<file path="src/rtl/ad_scan_ctrl.sv">
// ad_scan_ctrl: master-side scan sequencer for a 3-wire serial ADC.
//   Drives the 4:1 analog mux select and the chip-select, and generates adclk.
//   Each scan visits every channel latched from ch_en_i once, lowest index first.
//   For each channel it shifts in 8 bits, MSB first, and presents the result
//   with a single-cycle data_valid_o strobe.
// Ports:
//   clk_i, rst_i    system clock; synchronous active-high reset
//   auto_i          enables the free-running period timer as a trigger source
//   start_i         single-cycle scan request
//   ch_en_i[3:0]    channel enable mask, sampled when a scan is accepted
//   ad_o[1:0]       {adcsn (active-low), adclk}
//   addat_i         ADC serial data
//   ch_sel_o[1:0]   analog mux select
//   data_o, data_ch_o, data_valid_o   captured sample, its channel, and the strobe
//   busy_o          high while a scan is in progress
//   overrun_o       one-cycle pulse for a trigger that was dropped while busy
//
// state  | meaning
// IDLE   | waiting for a trigger
// SETL   | mux select settling before adcsn falls
// SHIFT  | adcsn low, toggling adclk and shifting in 8 bits
// DONE   | publish sample, then advance to next channel or return to IDLE
module ad_scan_ctrl #(
  parameter int CLK_DIV = 4,
  parameter int SETTLE  = 8,
  parameter int PERIOD  = 1000
) (
  input  logic       clk_i,
  input  logic       rst_i,
  input  logic       auto_i,
  input  logic       start_i,
  input  logic [3:0] ch_en_i,
  output logic [1:0] ad_o,
  input  logic       addat_i,
  output logic [1:0] ch_sel_o,
  output logic [7:0] data_o,
  output logic [1:0] data_ch_o,
  output logic       data_valid_o,
  output logic       busy_o,
  output logic       overrun_o
);

  typedef enum logic [1:0] {IDLE, SETL, SHIFT, DONE} state_e;

  localparam logic [7:0]  SETTLE_L = 8'(SETTLE);
  localparam logic [7:0]  DIV_M1   = 8'(CLK_DIV - 1);
  localparam logic [15:0] PER_M1   = 16'(PERIOD - 1);

  state_e      state_q, state_d;
  logic [15:0] tmr_q, tmr_d;
  logic [7:0]  cnt_q, cnt_d;      // settle count in SETL, half-period count in SHIFT
  logic [3:0]  half_q, half_d;    // adclk half-period index within a frame
  logic [7:0]  sh_q, sh_d;
  logic [3:0]  mask_q, mask_d;
  logic [1:0]  ch_q, ch_d;
  logic        csn_q, csn_d;
  logic        sclk_q, sclk_d;
  logic [7:0]  data_q, data_d;
  logic [1:0]  dch_q, dch_d;
  logic        dv_q, dv_d;
  logic        ovr_q, ovr_d;

  logic        expire, trig, nxt_ok;
  logic [1:0]  first_ch, nxt_ch;

  always_comb begin
    expire = auto_i && (tmr_q == PER_M1);
    // start and a coincident expiry merge into a single trigger
    trig   = start_i || expire;

    first_ch = 2'd0;
    for (int i = 3; i >= 0; i--) begin
      if (ch_en_i[i]) first_ch = 2'(i);
    end
    nxt_ok = 1'b0;
    nxt_ch = ch_q;
    for (int i = 3; i >= 0; i--) begin
      if (mask_q[i] && (i > int'(ch_q))) begin
        nxt_ok = 1'b1;
        nxt_ch = 2'(i);
      end
    end

    state_d = state_q;
    tmr_d   = !auto_i ? 16'd0 : (expire ? 16'd0 : tmr_q + 16'd1);
    cnt_d   = cnt_q;
    half_d  = half_q;
    sh_d    = sh_q;
    mask_d  = mask_q;
    ch_d    = ch_q;
    csn_d   = csn_q;
    sclk_d  = sclk_q;
    data_d  = data_q;
    dch_d   = dch_q;
    dv_d    = 1'b0;
    ovr_d   = trig && (state_q != IDLE);

    case (state_q)
      IDLE: begin
        if (trig && (ch_en_i != 4'd0)) begin
          mask_d  = ch_en_i;
          ch_d    = first_ch;
          cnt_d   = SETTLE_L;
          state_d = SETL;
        end
      end
      SETL: begin
        if (cnt_q == 8'd0) begin
          csn_d   = 1'b0;
          cnt_d   = DIV_M1;
          half_d  = 4'd0;
          state_d = SHIFT;
        end else begin
          cnt_d = cnt_q - 8'd1;
        end
      end
      SHIFT: begin
        if (cnt_q == 8'd0) begin
          cnt_d  = DIV_M1;
          half_d = half_q + 4'd1;
          if (!half_q[0]) begin
            // data is captured on the edge that raises adclk
            sclk_d = 1'b1;
            sh_d   = {sh_q[6:0], addat_i};
          end else begin
            sclk_d = 1'b0;
            if (half_q == 4'd15) begin
              csn_d   = 1'b1;
              state_d = DONE;
            end
          end
        end else begin
          cnt_d = cnt_q - 8'd1;
        end
      end
      DONE: begin
        data_d = sh_q;
        dch_d  = ch_q;
        dv_d   = 1'b1;
        if (nxt_ok) begin
          ch_d    = nxt_ch;
          cnt_d   = SETTLE_L;
          state_d = SETL;
        end else begin
          state_d = IDLE;
        end
      end
      default: state_d = IDLE;
    endcase
  end

  always_ff @(posedge clk_i) begin
    if (rst_i) begin
      state_q <= IDLE;
      tmr_q   <= 16'd0;
      cnt_q   <= 8'd0;
      half_q  <= 4'd0;
      sh_q    <= 8'd0;
      mask_q  <= 4'd0;
      ch_q    <= 2'd0;
      csn_q   <= 1'b1;
      sclk_q  <= 1'b0;
      data_q  <= 8'd0;
      dch_q   <= 2'd0;
      dv_q    <= 1'b0;
      ovr_q   <= 1'b0;
    end else begin
      state_q <= state_d;
      tmr_q   <= tmr_d;
      cnt_q   <= cnt_d;
      half_q  <= half_d;
      sh_q    <= sh_d;
      mask_q  <= mask_d;
      ch_q    <= ch_d;
      csn_q   <= csn_d;
      sclk_q  <= sclk_d;
      data_q  <= data_d;
      dch_q   <= dch_d;
      dv_q    <= dv_d;
      ovr_q   <= ovr_d;
    end
  end

  assign ad_o         = {csn_q, sclk_q};
  assign ch_sel_o     = ch_q;
  assign data_o       = data_q;
  assign data_ch_o    = dch_q;
  assign data_valid_o = dv_q;
  assign busy_o       = (state_q != IDLE);
  assign overrun_o    = ovr_q;

endmodule

</file>
<file path="config.mk">
export PLATFORM = ihp-sg13g2
export DESIGN_NAME = ad_scan_ctrl
export DESIGN_NICKNAME = d
export VERILOG_FILES = /design/src/rtl/ad_scan_ctrl.sv
export SDC_FILE = /design/constraint.sdc
export NUM_CORES = 1
export LEC_CHECK = 0
export ABC_AREA = 1
export BUFFER_PORTS_ARGS = -buffer_cell sg13g2_buf_2
export CORE_MARGIN = 20
export CORE_UTILIZATION = 40
export DETAILED_ROUTE_END_ITERATION = 8
export SLEW_MARGIN = 15
export SYNTH_ARGS = -nofsm -noshare
export SYNTH_HDL_FRONTEND = slang
export SYNTH_SLANG_ARGS = --single-unit
</file>
<file path="constraint.sdc">
create_clock -name clk_i -period 1.81 [get_ports clk_i]
set_clock_uncertainty 0.1 [all_clocks]
set_input_delay 0.2715 -clock clk_i [delete_from_list [all_inputs] [get_ports clk_i]]
set_output_delay 0.2715 -clock clk_i [all_outputs]
set_load 0.03 [all_outputs]
</file>
# After elaboration in Yosys (flattened, before gate mapping)
# Index checks and enable logic that the tools add are counted.
# word_totals
regBits	58
elab_cells	90
in_bits	9
output_inout_bits	17
# op_classes
n_lt_le_gt_ge	3
add_sub_neg	3
n_reduce_logical	23
bitwise_logic	2
mux	34
eq_ne	12
# ops
cell	n
two-way mux 2 bit	14
two-way mux 8 bit	3
one-hot mux 8 bit (3 select lines)	1
adder 16 x 1 -> 16 bit, second input constant	1
== test 16 x 10 -> 1 bit, second input constant	1
inequality test 2 bit, second input constant	6
two-way mux 1 bit	10
AND reduction 5 bit	2
zero test 8 bit	1
two-way mux 4 bit	2
one-hot mux 2 bit (4 select lines)	1
one-hot mux 4 bit (2 select lines)	1
subtractor 8 x 1 -> 8 bit, second input constant	1
logical AND 1 bit	6
AND reduction 2 bit	3
AND reduction 3 bit	2
nonzero test 2 bit	3
adder 4 x 1 -> 4 bit, second input constant	1
== test 2 bit, second input constant	2
== test 4 bit, second input constant	1
greater-than comparator 2 bit, first input constant	2
inequality test 4 bit, second input constant	1
one-hot mux 2 bit (2 select lines)	1
AND reduction 4 bit	1
other kinds (9)	10

# Depth between registers and ports, before layout
# Gate-level depths: netlist of the first run.
# depth
depth_word	7
ltp_mapped	12
ltp_nobuf	12

# Worst setup path after synthesis of the first run
# No wires, ideal clock.
# synth_timing
path_kind	register -> register
from	register tmr_q[0]
to	register tmr_q[15]
n_path_buf	0
t_arrival_ps	1043
required_ps	1591
setup_slack_ps	548
synth_period_minus_slack_ps	1262
setup_ps	119
stages_incl_launch_ff	8
path_cell_list	dfrbpq_1 -> nand3_1 -> nor3_2 -> nand4_1 -> nor3_2 -> nand3_1 -> nand2b_2 -> nor2b_2
# synth_via
elab_chain_len	3
# synth_lines
element	line	rtl
start: declaration	50	logic [15:0] tmr_q, tmr_d;
start signal: assignment	169	tmr_q <= tmr_d;
branches (longest 3 deep; another with adder 16 x 1 -> 16 bit)	--	
# Several ways; the timed one is not identified.
# A chain may end at the register's enable or synchronous reset.

# Final worst setup path of the first run
# layout_timing
from	register cnt_q[0]
to	register sh_q[1]
# layout_via
elab_chain_len	2
# layout_lines
element	line	rtl
start: declaration	51	logic [7:0] cnt_q, cnt_d;
start signal: assignment	170	cnt_q <= cnt_d;
zero test 8 bit	118	if (cnt_q == 8'd0) begin
AND reduction 3 bit (no source line)	--	
end signal: assignment	158	sh_q <= 8'd0;
end signal: assignment	172	sh_q <= sh_d;
end: declaration	53	logic [7:0] sh_q, sh_d;
# No other way between the ends.

==> results.json, run 1 <==
{
  "leakage_uw": 0.380,
  "start_kind": "flip-flop",
  "drv_slew": 0,
  "grt.total_usage": 0.0512,
  "avgSynthCellArea_um2": 15.6,
  "ant_nets": 0,
  "cts_num_sinks": 57,
  "drc": 0,
  "portBuffers": 25,
  "cp.arrival_ns": 1.67,
  "num_rows": 28,
  "metal2_length_um": 4190,
  "p_per_area_nw_per_um2": 676,
  "end_kind": "flip-flop",
  "cp_max_fo": 8,
  "clock_latency_ns": 0.33,
  "r2r-end": "sh_q[1]",
  "drt-pass1-iter-count": 4,
  "post-cts-setup-buffers": 0,
  "tightest_slew_ns": 0.300,
  "dp_hpwl_um": 6020,
  "ys_types": 26,
  "cts_buffer_depth": 2,
  "startpoint": "cnt_q[0]",
  "grt.overflow.total": 0,
  "violations": "fanout limit",
  "stdcell_area_um2": 5970,
  "route.metal4.wl_um": 143,
  "ys.flop_type": "dfrbpq_1",
  "area_growth_pct": 21.3,
  "seqCellArea_um2": 2790,
  "rsz0062_at_grt": "false",
  "nFillCells": 707,
  "ys_ff_latch": 57,
  "cts_buffers": 17,
  "hold_buffers": 0,
  "ff2ff_setup_slack_ns": 0.24,
  "hold_depth": 2,
  "grt_antenna_before_repair": 0,
  "grt_pass1_vias": 2243,
  "cap_violations": 0,
  "htreeDepth": 4,
  "max_freq_mhz": 638,
  "worst-endpoint-required_ns": 1.91,
  "cts_resized": 0,
  "drtIter0Drc": 113,
  "viasPerCell": 5.21,
  "diodes": 0,
  "syn_area_um2": 4920,
  "ir_worst_vdd_mv": 6.20,
  "ys_seq_area_frac": 0.567,
  "dieArea_um2": 22800,
  "min_path_type": "in -> reg",
  "die_h_um": 151,
  "root_buffer": "buf_4",
  "tns_ns": 0,
  "fin_nets": 425,
  "grt_max_degree": 17,
  "dpl_cell_area_um2": 5540,
  "drv_fanout": 1,
  "metal3_wirelength_um": 3400,
  "final_hold_viol_count": 0,
  "finalCritPeriodShare": 0.867,
  "drive_gt1_frac": 0.126,
  "period_needed_ns": 1.57,
  "min_to": "sclk_q",
  "r2r_cells": 11,
  "regToRegStartpoint": "cnt_q[0]",
  "finalSetupViolations": 0,
  "synth_cells": 316,
  "routed_wl_um": 7740,
  "start_util": 0.421,
  "io_pins": 26,
  "outcome": "finished with violations",
  "vias": 2193,
  "core_um2": 11700,
  "max_slew_margin": 0.880,
  "yosys_warnings": 1,
  "gp_congestion": 0.498,
  "routedWlPerCell_um": 18.4,
  "hold_path_startpoint": "rst_i",
  "die_w_um": 151,
  "mostFrequentLayoutCells": "57 x inv_1, 57 x dfrbpq_1, 57 x tiehi",
  "multi_input_area_um2": 1760,
  "tapCellCount": 0,
  "path_class": "reg -> reg",
  "clkTransAtPathRegs_ns": 0.03,
  "grt_pass1_wl_um": 12800,
  "cts_tree": "done"
}
==> critical path: stages, from the launching register on <==
cell and delay, ns:
dfrbpq_1 0.21, nor3_2 0.16, nand2_2 0.09, nor2_2 0.08, nand2_1 0.07, inv_1 0.07, nand2_2 0.07, inv_1 0.06
nand3_1 0.17, buf_1 0.19, o21ai_1 0.12, a21oi_1 0.05
==> cell families after synthesis <==
logic type                after synthesis  share of synthesized area
AOI/OAI and AO/OA                      77                      0.144
xor gates and xnor gates                1                    0.00295
buffers and inverters                  61                     0.0745
DFF                                    57                      0.567
other                                   1                    0.00147
and+or+nand+nor                       119                      0.210
==> power breakdown <==
part / switching (µW) / internal, µW
clock: 367 / 675
combinational: 584 / 280
sequential: 99.7 / 2030
==> final cells by class <==
cell class / count / share of cell area
inverters: 50 / 0.0456
clock buffers: 17 / 0.0656
multi-input cells: 197 / 0.294
repair buffers: 36 / 0.0514
clock inverters: 7 / 0.00638
flip-flops and latches: 57 / 0.468
tie cells: 57 / 0.0693
==> synthesized netlist by cell type, types with 2 or more instances <==
cell | count | share of area
a21o_1 | 2 | 0.0052
a21oi_1 | 39 | 0.072
and3_1 | 2 | 0.0052
buf_1 | 9 | 0.013
buf_4 | 2 | 0.0059
dfrbpq_1 | 57 | 0.57
inv_1 | 50 | 0.055
nand2_1 | 25 | 0.037
nand2_2 | 4 | 0.0088
nand2b_1 | 4 | 0.0074
nand3_1 | 13 | 0.024
nand4_1 | 3 | 0.0066
nor2_1 | 36 | 0.053
nor2b_1 | 5 | 0.0092
nor3_1 | 17 | 0.031
nor3_2 | 4 | 0.013
o21ai_1 | 35 | 0.065
==> worst max-delay path by stage <==
stage / to / slack (ns) / depth (start not counted)
2_1_floorplan: tmr_q[15] / 0.55 / 7
3_3_place_gp: sh_q[1] / 0.34 / 11
3_5_place_dp: sh_q[1] / 0.24 / 11
4_1_cts: sh_q[1] / 0.23 / 11
5_1_grt: sh_q[1] / 0.07 / 11
6_report: sh_q[1] / 0.24 / 11
==> flip-flops by register name, indices dropped and copies added, names as in the netlist <==
name          count
data_o            8
tmr_q            16
mask_q            3
half_q            4
overrun_o         1
csn_q             1
data_valid_o      1
data_ch_o         2
state_q           2
ch_sel_o          2
cnt_q             8
sclk_q            1
sh_q              8
==> metal layers <==
layer | global-route usage | vias up | part of all wire
Metal5 | 0 | - | 0
Metal2 | 0.127 | 933 | 0.54
Metal3 | 0.0826 | 35 | 0.44
Metal1 | - | 1225 | -
Metal4 | 0 | 0 | 0.018
==> stage by stage <==
stage	hold WS, ns	util	setup WS [ns]	power, µW	cells
2_1_floorplan	0.157	-	0.548	2780	372
3_3_place_gp	0.173	0.474	0.338	2990	397
3_5_place_dp	0.184	0.474	0.239	3010	397
4_1_cts	0.00595	0.511	0.234	4080	421
5_1_grt	0.0122	0.511	0.0729	4260	421
6_report	0.0218	0.511	0.241	4040	421
Note: power is estimated with default switching activity, not from simulation.
==> run 2, diff against run 1 <==
- ABC_AREA: 1 -> not set
- CORE_ASPECT_RATIO: not set -> 1.5
- PLACE_DENSITY: not set -> 0.67
==> run 2 against run 1 <==
Register-to-register slack improved by 0.09 ns; the run still ends with fanout limit unresolved; hold slack improved by 0.039 ns; sequential power is 15% lower; critical endpoint is now state_q[1]; clock power grew 75%; via count grew 13%.
==> results.json, run 2 <==
{
  "finalSetupViolations": 0,
  "synth-simple-area-share": 0.281,
  "violations": "fanout limit",
  "cp_max_fo": 8,
  "root_buffer": "buf_8",
  "outcome": "finished with violations",
  "avgSynthCellArea_um2": 16.0,
  "ys_ff_latch": 57,
  "ys_types": 35,
  "die_h_um": 183,
  "ir_worst_vdd_mv": 6.52,
  "mostFrequentLayoutCell": "nand2_1",
  "largest_reg_flops": 16,
  "synth_top_area_frac": 0.512,
  "crit_chain": "nor4_2 > nand2_2 > buf_1 > or2_2 > o21ai_1 > and2_1",
  "post-cts-setup-buffers": 0,
  "fin_nets": 444,
  "ys_top_cells_by_area": "dfrbpq_1 51%, nand2_1 7.9%, a21oi_1 5.8%, nor2_1 4.0%, o21ai_1 4.0%",
  "rsz0062_at_grt": "false",
  "hold_buffers": 0,
  "cts_resized": 0,
  "area_growth_pct": 24.0,
  "portBuffers": 25,
  "die_w_um": 135,
  "period_needed_ns": 1.48,
  "cts_buffer_depth": 2,
  "tightest_slew_ns": 0.293,
  "finish.utilization": 0.508,
  "cts_num_sinks": 57,
  "nFillCells": 780,
  "yosys_warnings": 1,
  "start_util": 0.410,
  "cpPeakStageDelay_ns": 0.31,
  "ff2ff_setup_slack_ns": 0.33,
  "num_rows": 37,
  "finalCritPeriodShare": 0.818,
  "synthTopCellsByCount": "59 x nand2_1, 57 x dfrbpq_1, 35 x a21oi_1",
  "dieArea_um2": 24800,
  "vias": 2472,
  "drc": 0,
  "ys.flop_type": "dfrbpq_1",
  "path_class": "reg -> reg",
  "core_um2": 13300,
  "synth.mux.area_fraction": 0,
  "multi_input_area_um2": 2370,
  "yosys.area.top_type": "dfrbpq_1",
  "start_kind": "flip-flop",
  "cp.arrival_ns": 1.56,
  "ys_seq_area_frac": 0.512,
  "total_power_uw": 4040,
  "dp_hpwl_um": 6630,
  "p_per_area_nw_per_um2": 598,
  "grt_pass1_vias": 2489,
  "max_freq_mhz": 675,
  "r2r-end": "state_q[1]",
  "viasPerCell": 5.62,
  "worst-endpoint-required_ns": 1.89,
  "cts_buffers": 17,
  "gp_congestion": 0.483,
  "diodes": 0,
  "synth_xor_area_frac": 0.0426,
  "synth_comb_area_leader": "simple AND/OR/NAND/NOR gates",
  "clkTransAtPathRegs_ns": 0.03,
  "synth_cells": 340,
  "drive_gt1_frac": 0.118,
  "startpoint": "cnt_q[0]",
  "io_pins": 26,
  "cpMaxStageDelayCell": "nor4_2",
  "drv_fanout": 1,
  "htreeDepth": 4,
  "timing.critical_path.to": "state_q[1]",
  "regToRegStartpoint": "cnt_q[0]",
  "leakage_uw": 0.440,
  "largest_register": "tmr_q",
  "cap_violations": 0,
  "grt_max_degree": 17,
  "tns_ns": 0,
  "cts_tree": "done",
  "routed_wl_um": 8670,
  "dpl_cell_area_um2": 5970,
  "ant_nets": 0,
  "tapCellCount": 0,
  "grt.overflow.total": 0,
  "synth.most_common_cell": "nand2_1",
  "syn_area_um2": 5450,
  "min_path_type": "in -> reg",
  "mostFrequentLayoutCells": "59 x nand2_1, 57 x dfrbpq_1, 57 x tiehi",
  "synth_compound_area_frac": 0.112,
  "drv_slew": 0,
  "clock_latency_ns": 0.29,
  "routedWlPerCell_um": 19.7,
  "drtIter0Drc": 79,
  "stdcell_area_um2": 6760,
  "final_hold_viol_count": 0,
  "grt_pass1_wl_um": 14300,
  "grt.total_usage": 0.0527,
  "drt-pass1-iter-count": 4,
  "seqCellArea_um2": 2790,
  "max_slew_margin": 0.883,
  "r2r_cells": 6,
  "grt_antenna_before_repair": 0,
  "end_kind": "flip-flop"
}
==> run 2: cell types whose count changed after synthesis, moves of 7 or more <==
cell | before | now
nor3_1 | 17 | 10
xor2_1 | 1 | 11
nand2_1 | 25 | 59
inv_1 | 50 | 9
o21ai_1 | 35 | 24
and2_1 | 1 | 9
==> run 2: metal layers <==
layer	up-vias	wire (µm)	track usage
Metal1	1347	-	-
Metal2	1072	4820	0.140
Metal3	53	3480	0.0759
Metal4	0	365	0.00187
Metal5	-	0	0
==> run 2: worst max-delay path: cells and delay by family (launching register included) <==
kind / cells / cell delay, ns
AND/OR/NAND/NOR: 4 / 0.76
buffers and inverters: 1 / 0.18
flip-flops: 1 / 0.23
AO/OA/AOI/OAI: 1 / 0.10
==> run 2: worst min path at each step <==
stage	startpoint	endpoint	slack, ns	cells after the start
2_1_floorplan	tmr_q[0]	tmr_q[0]	0.17	1
3_3_place_gp	sh_q[7]	data_o[7]	0.18	2
3_5_place_dp	sh_q[7]	data_o[7]	0.19	2
4_1_cts	addat_i	sh_q[0]	0.05	3
5_1_grt	addat_i	sh_q[0]	0.05	3
6_report	addat_i	sh_q[0]	0.06	3
==> run 2: logic make-up (layout without fill, tap and decap cells) <==
group / Yosys count / after routing
AO/OA/AOI/OAI: 65 / 65
XOR/XNOR: 16 / 16
buffers and inverters: 30 / 74
flip-flops: 57 / 57
other: 1 / 57
AND/OR/NAND/NOR: 171 / 171
==> run 2: report_power, final <==
group	switching (µW)	internal, µW
combinational	265	137
sequential	39.9	1780
clock	485	1330
total	790	3250
==> run 2: area by class of cell <==
cell class / instances / area share
inverter: 9 / 0.00725
tie: 57 / 0.0612
timing repair buffer: 41 / 0.0507
clock buffer: 17 / 0.111
sequential: 57 / 0.413
clock inverter: 7 / 0.00564
multi-input combinational: 252 / 0.351
==> run 2: through the flow <==
| stage | worst slack [ns] | std cells | hold slack (ns) |
|---|---|---|---|
| 2_1_floorplan | 0.584 | 396 | 0.167 |
| 3_3_place_gp | 0.386 | 416 | 0.181 |
| 3_5_place_dp | 0.357 | 416 | 0.189 |
| 4_1_cts | 0.342 | 440 | 0.0514 |
| 5_1_grt | 0.205 | 440 | 0.0531 |
| 6_report | 0.329 | 440 | 0.0610 |
